## src/rtl/nabp_filter_mapper.sv

```systemverilog
// nabp_filter_mapper: input FIFO feeding a shift line whose taps drive the
// processing-element partitions. The shifter's enable advances the line by one
// sample per cycle; a fill FSM reports when the line is fully populated.
module nabp_filter_mapper #(
  parameter int DATA_WIDTH = 16,
  parameter int LINE_LEN   = 32,
  parameter int NUM_TAPS   = 4,
  parameter int TAP_STRIDE = 8,
  parameter int FIFO_DEPTH = 8
) (
  input  logic                           clk,
  input  logic                           reset_n,
  input  logic                           sc_clear,
  input  logic [DATA_WIDTH-1:0]          hf_data,
  input  logic                           hf_valid,
  output logic                           hf_ready,
  input  logic                           fm_shift_enable,
  output logic [NUM_TAPS*DATA_WIDTH-1:0] pe_taps,
  output logic                           pe_valid,
  output logic [$clog2(FIFO_DEPTH):0]    fifo_level,
  output logic                           underflow
);

  localparam int PW = $clog2(FIFO_DEPTH);
  localparam int CW = PW + 1;
  localparam int FW = $clog2(LINE_LEN + 1);

  localparam logic [PW-1:0] PTR_ONE   = PW'(1);
  localparam logic [CW-1:0] CNT_ONE   = CW'(1);
  localparam logic [CW-1:0] CNT_ZERO  = CW'(0);
  localparam logic [CW-1:0] CNT_DEPTH = CW'(FIFO_DEPTH);
  localparam logic [FW-1:0] FILL_ONE  = FW'(1);
  localparam logic [FW-1:0] FILL_LEN  = FW'(LINE_LEN);

  typedef enum logic [1:0] {
    empty_s = 2'd0,
    fill_s  = 2'd1,
    full_s  = 2'd2
  } state_t;

  logic [DATA_WIDTH-1:0] fifo_mem_r [FIFO_DEPTH];
  logic [PW-1:0]         wr_ptr_r;
  logic [PW-1:0]         rd_ptr_r;
  logic [CW-1:0]         count_r;
  logic [DATA_WIDTH-1:0] line_r [LINE_LEN];
  logic [FW-1:0]         fill_cnt_r;
  state_t                state_r;
  logic                  underflow_r;

  logic                  ready_s;
  logic                  push_s;
  logic                  pop_s;
  logic                  flush_s;
  logic [FW-1:0]         fill_next_s;

  // Handshake and flush decode; ready looks only at the registered count.
  always_comb begin
    ready_s     = reset_n && (count_r < CNT_DEPTH);
    push_s      = hf_valid && ready_s;
    pop_s       = fm_shift_enable && (count_r != CNT_ZERO);
    flush_s     = !reset_n || sc_clear;
    fill_next_s = fill_cnt_r + FILL_ONE;
  end

  // FIFO pointers, occupancy and storage; a flush drops any same-cycle push/pop.
  always_ff @(posedge clk) begin
    if (flush_s) begin
      wr_ptr_r <= '0;
      rd_ptr_r <= '0;
      count_r  <= '0;
    end else begin
      if (push_s) begin
        fifo_mem_r[wr_ptr_r] <= hf_data;
        wr_ptr_r             <= wr_ptr_r + PTR_ONE;
      end
      if (pop_s) begin
        rd_ptr_r <= rd_ptr_r + PTR_ONE;
      end
      case ({push_s, pop_s})
        2'b10:   count_r <= count_r + CNT_ONE;
        2'b01:   count_r <= count_r - CNT_ONE;
        default: count_r <= count_r;
      endcase
    end
  end

  // Shift line; an empty FIFO on a shift injects a zero sample.
  always_ff @(posedge clk) begin
    if (flush_s) begin
      for (int k = 0; k < LINE_LEN; k++) line_r[k] <= '0;
    end else if (fm_shift_enable) begin
      for (int k = 1; k < LINE_LEN; k++) line_r[k] <= line_r[k-1];
      line_r[0] <= pop_s ? fifo_mem_r[rd_ptr_r] : '0;
    end
  end

  // Sticky underflow flag, set by any shift that finds the FIFO empty.
  always_ff @(posedge clk) begin
    if (flush_s) begin
      underflow_r <= 1'b0;
    end else if (fm_shift_enable && !pop_s) begin
      underflow_r <= 1'b1;
    end
  end

  // Fill FSM: counts shifts since the last clear, underflow shifts included.
  always_ff @(posedge clk) begin
    if (flush_s) begin
      state_r    <= empty_s;
      fill_cnt_r <= '0;
    end else if (fm_shift_enable) begin
      case (state_r)
        empty_s: begin
          fill_cnt_r <= FILL_ONE;
          state_r    <= (FILL_ONE == FILL_LEN) ? full_s : fill_s;
        end
        fill_s: begin
          fill_cnt_r <= fill_next_s;
          if (fill_next_s == FILL_LEN) state_r <= full_s;
        end
        full_s:  state_r <= full_s;
        default: state_r <= empty_s;
      endcase
    end
  end

  // Taps come straight from line registers.
  for (genvar i = 0; i < NUM_TAPS; i++) begin : g_tap
    assign pe_taps[i*DATA_WIDTH +: DATA_WIDTH] = line_r[i*TAP_STRIDE];
  end

  assign hf_ready   = ready_s;
  assign pe_valid   = (state_r == full_s);
  assign fifo_level = count_r;
  assign underflow  = underflow_r;

endmodule
```

## config.mk

```make
export PLATFORM = ihp-sg13g2
export DESIGN_NAME = nabp_filter_mapper
export DESIGN_NICKNAME = d
export VERILOG_FILES = /design/src/rtl/nabp_filter_mapper.sv
export SDC_FILE = /design/constraint.sdc
export NUM_CORES = 1
export LEC_CHECK = 0
export BUFFER_PORTS_ARGS = -buffer_cell sg13g2_buf_2
export CORE_AREA = 18 18 301 304
export CTS_CLUSTER_SIZE = 7
export DETAILED_ROUTE_END_ITERATION = 10
export DIE_AREA = 0 0 319 322
export GPL_ROUTABILITY_DRIVEN = 0
export MAX_ROUTING_LAYER = Metal4
export PLACE_DENSITY = 0.75
export SLEW_MARGIN = 10
export SYNTH_ARGS = -nofsm -noshare
export SYNTH_HDL_FRONTEND = slang
export SYNTH_SLANG_ARGS = --single-unit
```

## constraint.sdc

```tcl
create_clock -name clk -period 2.08 [get_ports clk]
set_clock_uncertainty 0.1 [all_clocks]
set_input_delay 0.416 -clock clk [delete_from_list [all_inputs] [get_ports clk]]
set_output_delay 0.416 -clock clk [all_outputs]
set_load 0.01 [all_outputs]
```

After elaboration in Yosys (flattened, before gate mapping) --
Memory sizes are Yosys's and may differ from the RTL's. A register that Yosys moved wholly into a read port is not among the register bits. Cells that the tools add are included.
Storage, ports and cells: flip-flop bits (word level) 19, memory bits (writable) 640, output and inout port bits 71, memories kept 2
Memories:
- line_r | words 32, width 16, read ports 31, clocked after Yosys merged registers in 0, wr ports 32, RTL line 45 | logic [DATA_WIDTH-1:0] line_r [LINE_LEN];
- fifo_mem_r | words 8, width 16, read ports 1, clocked after Yosys merged registers in 1, wr ports 1, RTL line 41 | logic [DATA_WIDTH-1:0] fifo_mem_r [FIFO_DEPTH];
Cells by class: $add $sub $neg 5, $lt $le $gt $ge 1, equal/unequal tests 6, multiplexer cells 47, bitwise gates (word level) 32, reduce and logical (&&, ||, !) cells 13
Operators by type and width (count):
- $mux 16 | 33
- $or 1x1->1 | 32
- $pmux 6 s2 | 1
- $mux 1 | 8
- $pmux 4 s2 | 1
- $add 3x1->3 const B | 2
- $add 6x1->6 const B | 1
- $eq 6x6->1 const B | 1
- $mux 3 | 2
- $pmux 2 s3 | 1
- $add 4x1->4 const B | 1
- $eq 2x1->1 const B | 2
- $eq 2x2->1 const B | 2
- $logic_and 1x1->1 | 4
- $lt 4x4->1 const B | 1
- $reduce_and 2->1 | 2
- $reduce_bool 2->1 | 2
- $reduce_bool 4->1 | 1
- $sub 4x1->4 const B | 1
- $logic_not 1->1 | 2
- $logic_not 2->1 | 1
- $mux 2 | 1
- $ne 2x2->1 const B | 1
- $logic_or 1x1->1 | 1

Longest topological paths before layout --
Gate-level depths: netlist (run 1).
depth in word-level cells 6, depth in mapped cells 9, gate-level depth less buffers 4

Least setup slack after synthesis (run 1) --
OpenSTA, ideal clock, no wires.
kind input to register, start input reset_n, end memory fifo_mem_r[1][10], setup time 0.122 ns, arrival time 1.298 ns, data required time 1.858 ns, slack 0.560 ns, stages 9, path buffers 5, path through buf_4 nand3b_1 buf_4 or2_1 buf_4 nor4_2 buf_8 buf_16 mux2_1
Between the ends: longest elaborated chain between the ends 5
Ends and longest elaborated chain:
- from (decl) | RTL line 12 | input logic reset_n,
- $logic_and 1x1->1 | RTL line 58 | ready_s = reset_n && (count_r < CNT_DEPTH);
- $logic_and 1x1->1 | RTL line 59 | push_s = hf_valid && ready_s;
- $mux 1 | RTL line 72 | if (push_s) begin
- $mux 1 (*) | RTL line 67 | if (flush_s) begin
- $mux 1 (implied by the code) (*) | RTL line 73 | fifo_mem_r[wr_ptr_r] <= hf_data;
- to (decl) | RTL line 41
Every way passes the cells marked *; elsewhere a longest branch is shown, timed or not.

Final worst setup path (run 1) --
start register count_r[3] (netlist: fifo_level[3]), end memory fifo_mem_r[0][14]
Between the ends: longest elaborated chain between the ends 6
Ends and longest elaborated chain:
- from (decl) | RTL line 44 | logic [CW-1:0] count_r;
- from (signal assigned) | RTL line 80 | 2'b10: count_r <= count_r + CNT_ONE;
- from (signal assigned) | RTL line 81 | 2'b01: count_r <= count_r - CNT_ONE;
- from (signal assigned) | RTL line 82 | default: count_r <= count_r;
- $lt 4x4->1 | RTL line 58
- $logic_and 1x1->1 | RTL line 58
- $logic_and 1x1->1 | RTL line 59
- $mux 1 | RTL line 72
- $mux 1 | RTL line 67
- $mux 1 (implied by the code) | RTL line 73
Every way passes these cells.

==> results of run 1 <==
[final cells by class]
type	count	share of cell area
Timing Repair Buffer	360	0.0561
Inverter	10	0.00104
Sequential cell	550	0.514
Clock buffer	98	0.0843
Multi-Input combinational cell	1467	0.269
Tie cell	550	0.0761
[layout by cell type, fill, tap and decap left out, drive strengths merged, types with 4 or more instances in the layout]
master and count:
nor2b 5, xnor2 9, nor3 9, nor4 4
tiehi 550, o21ai 36, nand2b 4, dfrbpq 550
mux4 32, a21oi 389, inv 10, mux2 129
nand2 790, buf 458, nor2 39
[sequential cells by signal (all words and copies together) (netlist names), named ones only]
signal	count
fifo_mem_r	128
underflow	1
fill_cnt_r	6
state_r	2
line_r	400
rd_ptr_r	3
fifo_level	4
wr_ptr_r	3
[per-stage QoR]
stage,instance area (µm²),setup slack [ps]
floorplan,47600,560
global placement,48000,184
detailed placement,48000,123
CTS,52400,261
global route,52400,202
finish,52400,322
[worst min path at each step]
stage / startpoint / to / slack, ps / depth (start not counted)
finish: line_r[0][167]$_SDFFCE_PN0P_ / line_r[0][183]$_SDFFCE_PN0P_ / 180 / 2
global route: line_r[0][64]$_SDFFCE_PN0P_ / line_r[0][80]$_SDFFCE_PN0P_ / 180 / 2
CTS: line_r[0][122]$_SDFFCE_PN0P_ / line_r[0][138]$_SDFFCE_PN0P_ / 130 / 2
detailed placement: line_r[0][167]$_SDFFCE_PN0P_ / line_r[0][183]$_SDFFCE_PN0P_ / 180 / 2
global placement: line_r[0][39]$_SDFFCE_PN0P_ / line_r[0][55]$_SDFFCE_PN0P_ / 180 / 2
floorplan: line_r[0][0]$_SDFFCE_PN0P_ / line_r[0][0]$_SDFFCE_PN0P_ / 170 / 2
[worst max-delay path, cell delays in order (launching register included)]
cell and delay (ps):
dfrbpq_1 260, nand3b_1 350, nand2b_1 270, nor4_2 210, buf_1 230, mux2_1 200
[cells by family after synthesis]
| logic type | after synthesis |
|---|---|
| AO/OA/AOI/OAI | 429 |
| XOR/XNOR | 12 |
| buffers and inverters | 272 |
| flip-flops | 550 |
| multiplexers | 161 |
| other | 1 |
| AND/OR/NAND/NOR | 865 |
[metal layers]
layer / vias to the layer above / track usage / wire length [µm]
Metal5: - / - / 0
Metal4: 0 / 0.00285 / 1510
Metal3: 215 / 0.127 / 27200
Metal2: 7111 / 0.237 / 39900
Metal1: 8899 / - / -
[power breakdown]
part	internal [µW]	switching (µW)
Combinational	228	452
Sequential	14500	54.9
Clock	6800	3170
Total	21500	3680
==> metrics, run 1 <==
status=complete, but fails checks; failing checks=fanout limit; leading area contributor after synthesis=dfrbpq_1; worst hold path class=flop to flop; Yosys cell types=33; Fin Setup TNS=0 ps; reg2reg path depth=5; PwrDens=481 nW/µm²; nets=3056; Final Max Tran Viols=0; Reg clk slew, reported paths=20 ps; XOR/XNOR Fraction of Synth Area=0.00400; first-pass GRT wire length=112000 µm; Max Freq=569 MHz; pins over their fanout limit=1; Arrival @ worst endpoint=1860 ps; share of the synthesized area in the top cell type=0.618; worst-skew pair later-pin latency=320 ps; syn avg cell area=19.0 µm²; Final Hold Vio Count=0; Post-DRT Antenna Nets=0; CTS tree=done; top cells by area, synth=dfrbpq_1 (62%), nand2_1 (13%), a21oi_1 (8.1%); count leader, synth=nand2_1; DIE AREA=103000 µm²; multi-input logic area=14100 µm²; number of vias per cell=5.35; warnings from Yosys=1; critical setup path kind=flop to flop; Least-Margin Pin Slew=333 ps; initial cell density of the core=0.544; utilization after layout=0.654; IO Pins=92; CTS Hold Buffers Added=0; Required @ worst endpoint=2180 ps; CTS Buf Count=96; Min Clock Period, post-route=1760 ps; vias=16200; Cell Area, Synth=43600 µm²; Synth Flop Type=dfrbpq_1; tapcells inserted=0; Post-CTS Setup Bufs=0; critical path fanouts, max=8; GRT overflow=0; fillcell total=3707; RSZ-0062 raised after global routing=false; Wirelength per Cell=22.6 µm; post-CTS sizing=0; Cells after DPL=2937; All-Layer GR Usage=0.123; Setup crit start=fifo_level[3]$_SDFFE_PP0P_; First-pass DRT Iterations=5; Chip Width=319 µm; clk sink count=550; CP Launch Type=flop; Critical Path Sink=fifo_mem_r[0][14]$_DFFE_PP_; Fin Hold WS=184 ps; initial antenna violation count=0; Pleak=2.05 µW; Setup Viol. Count Final=0; Pwr Total=25200 µW; HPWL Detailed=52300 µm; FF-to-FF setup slack=320 ps; root buf cell=buf_16; largest net degree at the start of global routing=17; chip height=322 µm; drc violations=0; Simple-Gate Fraction of Synth Area=0.148; ANT cells=0; core area=80200 µm²; compound-cell area share of the yosys netlist=0.0896; register area share after synthesis=0.618; Layout Cells excl Fill=3035; Synth top cells by count=nand2_1 (790), dfrbpq_1 (550), a21oi_1 (389); vias in the first global route=17300; critical path capture point type=flop; initial DRC count=786; PortBufs=91; Sequential Area=26900 µm²; Max VDD drop=0.0141 V; Max-slew headroom=0.867; post-synthesis mux area share=0.0817; clock tree buffer depth=3; fin crit share=0.845; Synth Instances=2290; final WL=68700 µm; FP Rows=75; max cap viols=0; share of layout cells above drive strength 1=0.0731; Area growth syn-to-layout=20.4%; flip-flop and latch count after synthesis=550; RR Startpoint=fifo_level[3]$_SDFFE_PP0P_; largest family of logic cells by synthesized area=simple AND/OR/NAND/NOR gates; CTS H-tree lvls=4; R2R Path End=fifo_mem_r[0][14]$_DFFE_PP_
(Power assumes the default switching activity.)
==> inputs of run 2 (changes only) <==
--- a/config.mk
+++ b/config.mk
@@ -5,11 +5,12 @@
 export SDC_FILE = /design/constraint.sdc
 export NUM_CORES = 1
 export LEC_CHECK = 0
+export ABC_AREA = 1
 export BUFFER_PORTS_ARGS = -buffer_cell sg13g2_buf_2
-export CORE_AREA = 18 18 301 304
+export CORE_AREA = 18 18 298 301
 export CTS_CLUSTER_SIZE = 7
 export DETAILED_ROUTE_END_ITERATION = 10
-export DIE_AREA = 0 0 319 322
+export DIE_AREA = 0 0 316 319
 export GPL_ROUTABILITY_DRIVEN = 0
 export MAX_ROUTING_LAYER = Metal4
 export PLACE_DENSITY = 0.75
==> constraint.sdc (replaced) <==
create_clock -name clk -period 1.65 [get_ports clk]
set_clock_uncertainty 0.1 [all_clocks]
set_input_delay 0.33 -clock clk [delete_from_list [all_inputs] [get_ports clk]]
set_output_delay 0.33 -clock clk [all_outputs]
set_load 0.01 [all_outputs]
==> metrics, run 2 <==
status=complete, but fails checks; failing checks=fanout limit; Synth Instances=2418 (+5.6%); RSZ-0062 raised after global routing=false; root buf cell=buf_16; Cell Area, Synth=42500 µm² (-2.4%); Post-CTS Setup Bufs=0 (unchanged); syn avg cell area=17.6 µm² (-7.6%); initial antenna violation count=0 (unchanged); max reg flops=400 (unchanged); chip height=319 µm (-0.93%); dpl ws=-57.9 ps (-181 ps); initial DRC count=853 (+8.5%); Fin Hold WS=182 ps (-2.47 ps); Required @ worst endpoint=1740 ps (-440 ps); Reg clk slew, reported paths=20 ps (about the same); Reg with most FFs=line_r; Setup WS post-layout=118 ps (-205 ps); crit-path cells=buf_1, buf_1, buf_1, a21oi_1, o21ai_1, nand3_1, nand3_1, o21ai_1; Chip Width=316 µm (-0.94%); clk sink count=550 (unchanged); vias=16700 (+3.0%); net switching fraction of the power=0.145 (-0.000386); CTS H-tree lvls=4 (unchanged); Least-Margin Pin Slew=265 ps (-68.4 ps); top cells by area, synth=dfrbpq_1 (63%), o21ai_1 (13%), nand2_1 (8.7%); first-pass GRT wire length=113000 µm (+0.85%); initial cell density of the core=0.544 (about the same); leading area contributor after synthesis=dfrbpq_1; HPWL Detailed=52900 µm (+1.1%); worst-skew pair later-pin latency=330 ps (about the same); Yosys cell types=29 (-12%); First-pass DRT Iterations=4 (-1); critical path capture point type=flop; crit-path most repeated cell=buf_1; IO Pins=92 (unchanged); count leader, synth=o21ai_1; PortBufs=91 (unchanged); fillcell total=3678 (-0.78%); Max Freq=653 MHz (+15%); largest net degree at the start of global routing=17 (unchanged); most frequent cells in the layout=o21ai_1 (601), tiehi (550), dfrbpq_1 (549); Post-DRT Antenna Nets=0 (unchanged); critical path fanouts, max=8 (unchanged); clock share of power=0.397 (+0.002); Synth Flop Type=dfrbpq_1; warnings from Yosys=1 (unchanged); CTS Hold Buffers Added=0 (unchanged); fin crit share=0.929 (+0.0836); Synth top cells by count=o21ai_1 (601), dfrbpq_1 (550), nand2_1 (512); Final Hold Vio Count=0 (unchanged); Max-slew headroom=0.894 (+0.0273); CP max-delay cell=dfrbpq_1; power share of the sequential group=0.580 (+0.002); FP Rows=74 (-1.3%); share of the synthesized area in the top cell type=0.634 (+0.0154); Pleak=1.99 µW (-2.6%); Psw=4610 µW (+25%); GRT overflow=0 (unchanged); drc violations=0 (unchanged); flip-flop and latch count after synthesis=550 (unchanged); ANT cells=0 (unchanged); worst hold path class=flop to flop; Setup Viol. Count Final=0 (unchanged); CTS tree=done; All-Layer GR Usage=0.125 (+0.00224); number of vias per cell=5.25 (-1.9%); pins over their fanout limit=1 (unchanged); Internal Power=27100 µW (+26%); Comb power frac=0.023 (-0.004); final WL=70600 µm (+2.9%); tapcells inserted=0 (unchanged); vias in the first global route=17300 (+0.31%); PwrDens=617 nW/µm² (+28%); post-CTS sizing=0 (unchanged); critical setup path kind=flop to flop; max incr delay on CP=270 ps (-80 ps); Max VDD drop=0.0332 V (+130%); Arrival @ worst endpoint=1620 ps (-240 ps); share of layout cells above drive strength 1=0.0970 (+0.0238); CP Launch Type=flop; Wirelength per Cell=22.2 µm (-2.0%); Final Max Tran Viols=0 (unchanged); Min Clock Period, post-route=1530 ps (-225 ps); clock tree buffer depth=3 (unchanged); nets=3208 (+5.0%); commonest non-fill, non-tap cell in the layout=o21ai_1; core area=78100 µm² (-2.5%); Largest regs=line_r x400, fifo_mem_r x128, fill_cnt_r x6; register area share after synthesis=0.634 (+0.0154); Area growth syn-to-layout=20.8%; DIE AREA=101000 µm² (-1.9%); CTS Buf Count=96 (unchanged); max cap viols=0 (unchanged)
[run 2: cell type report]
class | instances | area [µm²] | area share
flip-flops and latches | 550 | 26900 | 0.524
repair buffers | 343 | 3130 | 0.0610
tie cells | 550 | 3990 | 0.0777
clock buffers | 98 | 4420 | 0.0861
inverters | 330 | 1830 | 0.0355
multi-input cells | 1316 | 11100 | 0.215
[run 2: worst paths after layout]
check	startpoint	endpoint	slack [ps]	cells after the start
worst max-delay path	flop	line_r[0][12]$_SDFFCE_PN0P_	120	8
worst min-delay path	line_r[0][163]$_SDFFCE_PN0P_	line_r[0][179]$_SDFFCE_PN0P_	180	2
worst max register to register	flop	line_r[0][12]$_SDFFCE_PN0P_	120	8
worst min register to register	line_r[0][163]$_SDFFCE_PN0P_	line_r[0][179]$_SDFFCE_PN0P_	180	2
[run 2: per-stage QoR]
stage	utilization	setup TNS [ps]	area, µm²	power (µW)	cells
global placement	0.601	0	46900	19200	3087
CTS	0.657	0	51400	31800	3187
detailed placement	0.601	-318	46900	19200	3089
floorplan	-	0	46500	19000	2967
global route	0.657	0	51400	32400	3187
finish	0.657	0	51400	31700	3187
[run 2: kinds of logic after synthesis]
| group | synth area share |
|---|---|
| AO/OA/AOI/OAI | 0.144 |
| XOR/XNOR | 0.00102 |
| buffers and inverters | 0.106 |
| flip-flops | 0.634 |
| other | 0.000171 |
| AND/OR/NAND/NOR | 0.115 |
[run 2: worst max-delay path: cells and delay by family, from the launching register on]
kind | cells | cell delay (ps)
buffers and inverters | 3 | 610
DFF | 1 | 270
AOI/OAI and AO/OA | 3 | 240
and+or+nand+nor | 2 | 180
[run 2: power by group through the flow]
stage | clock network (µW) | registers, µW | logic (µW)
global placement | 0 | 18500 | 688
floorplan | 0 | 18500 | 551
detailed placement | 0 | 18500 | 706
CTS | 12700 | 18400 | 713
global route | 13200 | 18400 | 840
finish | 12600 | 18400 | 743
[run 2: layer usage]
| layer | global-route usage | wire [µm] | share of wire |
|---|---|---|---|
| Metal2 | 0.238 | 40800 | 0.58 |
| Metal4 | 0.000292 | 1370 | 0.019 |
| Metal5 | - | 0 | 0 |
| Metal3 | 0.135 | 28500 | 0.40 |
==> inputs of run 3 (changes only) <==
--- a/config.mk
+++ b/config.mk
@@ -7,13 +7,13 @@
 export LEC_CHECK = 0
 export ABC_AREA = 1
 export BUFFER_PORTS_ARGS = -buffer_cell sg13g2_buf_2
-export CORE_AREA = 18 18 298 301
+export CORE_AREA = 18 18 286 289
 export CTS_CLUSTER_SIZE = 7
 export DETAILED_ROUTE_END_ITERATION = 10
-export DIE_AREA = 0 0 316 319
+export DIE_AREA = 0 0 304 307
 export GPL_ROUTABILITY_DRIVEN = 0
 export MAX_ROUTING_LAYER = Metal4
-export PLACE_DENSITY = 0.75
+export PLACE_DENSITY = 0.81
 export SLEW_MARGIN = 10
 export SYNTH_ARGS = -nofsm -noshare
 export SYNTH_HDL_FRONTEND = slang
==> metrics, run 3 (synthesis gave the netlist of run 2 again) <==
Post-DRT Antenna Nets=0 (unchanged); CTS H-tree lvls=4 (unchanged); FF-to-FF setup slack=150 ps (+30 ps); vias=17400 (+3.8%); placed inst area=47000 µm² (about the same); Setup Viol. Count Final=0 (unchanged); Sequential Area=26900 µm² (about the same); crit-path most repeated cell=nand2_1; Fin Setup TNS=0 ps (unchanged); Post-CTS Setup Bufs=0 (unchanged); post-CTS sizing=0 (unchanged); Max Freq=666 MHz (+2.1%); initial cell density of the core=0.593 (+0.0484); root buf cell=buf_8; Pleak=1.63 µW (-18%); clock share of power=0.396 (about the same); critical path capture point type=flop; drc violations=0 (unchanged); net switching fraction of the power=0.146 (+0.000907); Final Hold Vio Count=0 (unchanged); critical path fanouts, max=7 (-1); R2R Path End=fifo_mem_r[2][9]$_DFFE_PP_; Required @ worst endpoint=1840 ps (+100 ps); All-Layer GR Usage=0.142 (+0.0165); PortBufs=91 (unchanged); Arrival @ worst endpoint=1690 ps (+70 ps); CTS Buf Count=96 (unchanged); failing checks=fanout limit; clk sink count=550 (unchanged); FP Rows=71 (-4.1%); Largest regs=line_r x400, fifo_mem_r x128, fill_cnt_r x6; Chip Width=304 µm (-3.8%); Psw=4630 µW (+0.59%); chip height=307 µm (-3.8%); pins over their fanout limit=1 (unchanged); Final Max Tran Viols=0 (unchanged); power share of the sequential group=0.580 (about the same); First-pass DRT Iterations=6 (+2); Fin Hold WS=144 ps (-37.5 ps); ANT cells=0 (unchanged); IO Pins=92 (unchanged); clock tree buffer depth=3 (unchanged); Internal Power=27000 µW (-0.13%); largest net degree at the start of global routing=17 (unchanged); GRT overflow=0 (unchanged); fin crit share=0.910 (-0.0189); status=complete, but fails checks; CTS tree=done; critical setup path kind=flop to flop; Min Clock Period, post-route=1500 ps (-31.2 ps); nets=3202 (-0.19%); number of vias per cell=5.46 (+4.0%); Comb power frac=0.024 (about the same); core area=71800 µm² (-8.2%); fillcell total=3024 (-18%); Reg with most FFs=line_r; PwrDens=616 nW/µm² (about the same); Wirelength per Cell=22.9 µm (+3.2%); CP max-delay cell=dfrbpq_1; commonest non-fill, non-tap cell in the layout=o21ai_1; RSZ-0062 raised after global routing=false; Least-Margin Pin Slew=265 ps (+0.437 ps); initial DRC count=1004 (+18%); HPWL Detailed=53300 µm (+0.85%); worst hold path class=input port to flop; most frequent cells in the layout=o21ai_1 (601), dfrbpq_1 (550), tiehi (550); Design Area, Final=51400 µm² (about the same); CP Launch Type=flop; Setup crit start=fifo_level[3]$_SDFFE_PP0P_; RR Startpoint=fifo_level[3]$_SDFFE_PP0P_; worst-skew pair later-pin latency=420 ps (+90 ps); final WL=72800 µm (+3.0%); Max VDD drop=0.0106 V (-68%); Area growth syn-to-layout=20.9% (about the same); vias in the first global route=17600 (+1.7%); tapcells inserted=0 (unchanged); Reg clk slew, reported paths=20 ps (about the same); CTS Hold Buffers Added=0 (unchanged); crit-path cells=inv_8, nand3_1, buf_2, nor3_2, and2_1, nand2_1, buf_1, nand2_1, o21ai_1; share of layout cells above drive strength 1=0.0981 (+0.00113); multi-input logic area=11100 µm² (about the same); Critical Path Sink=fifo_mem_r[2][9]$_DFFE_PP_; DIE AREA=93300 µm² (-7.4%); max reg flops=400 (unchanged); max cap viols=0 (unchanged); initial antenna violation count=0 (unchanged); max incr delay on CP=270 ps (about the same); reg2reg path depth=9 (+1); Max-slew headroom=0.894 (about the same); first-pass GRT wire length=117000 µm (+3.6%)
run 3: area by class of cell:
cell class                 count  share of cell area
timing repair buffer         337              0.0619
multi-input combinational   1316               0.215
clock buffer                  98              0.0856
tie                          550              0.0777
inverter                     330              0.0355
sequential                   550               0.524
run 3: through the flow:
| stage | worst slack, ps | cells | power [µW] | utilization |
|---|---|---|---|---|
| 6_report | 149 | 3181 | 31700 | 0.716 |
| 2_1_floorplan | 372 | 2967 | 19000 | - |
| 4_1_cts | 131 | 3181 | 31700 | 0.716 |
| 3_5_place_dp | -7.68 | 3083 | 19200 | 0.655 |
| 5_1_grt | 6.74 | 3181 | 32300 | 0.716 |
| 3_3_place_gp | 36.8 | 3082 | 19200 | 0.655 |
run 3: how the worst min path moves through the flow:
stage / start / end / slack (ps) / cells after the start
after detailed placement: line_r[0][41]$_SDFFCE_PN0P_ / line_r[0][57]$_SDFFCE_PN0P_ / 180 / 2
final: hf_data[2] / fifo_mem_r[1][2]$_DFFE_PP_ / 140 / 3
after CTS: hf_data[3] / fifo_mem_r[3][3]$_DFFE_PP_ / 100 / 3
after global routing: hf_data[3] / fifo_mem_r[3][3]$_DFFE_PP_ / 110 / 3
after floorplan: line_r[1][128]$_SDFFE_PP0P_ / line_r[1][128]$_SDFFE_PP0P_ / 170 / 2
after global placement: line_r[1][66]$_SDFFE_PP0P_ / line_r[1][82]$_SDFFE_PP0P_ / 170 / 2
run 3: power by group through the flow:
stage	Combinational (µW)	Sequential [µW]	Clock, µW
after detailed placement	705	18500	0
after floorplan	551	18500	0
final	754	18400	12600
after CTS	716	18400	12600
after global routing	849	18400	13100
after global placement	684	18500	0
run 3: critical path, delay by kind of cell (launching register included):
family | cells | cell delay, ps
buffers and inverters | 3 | 350
flip-flops | 1 | 270
AO/OA/AOI/OAI | 1 | 50
AND/OR/NAND/NOR | 5 | 600
run 3: per-layer routing:
layer | share of wire | global-route usage | routed length, µm | up-vias
Metal5 | 0 | - | 0 | -
Metal4 | 0.041 | 0.00207 | 3010 | 0
Metal3 | 0.38 | 0.140 | 27800 | 464
Metal2 | 0.58 | 0.283 | 41900 | 7815
Metal1 | - | - | - | 9078
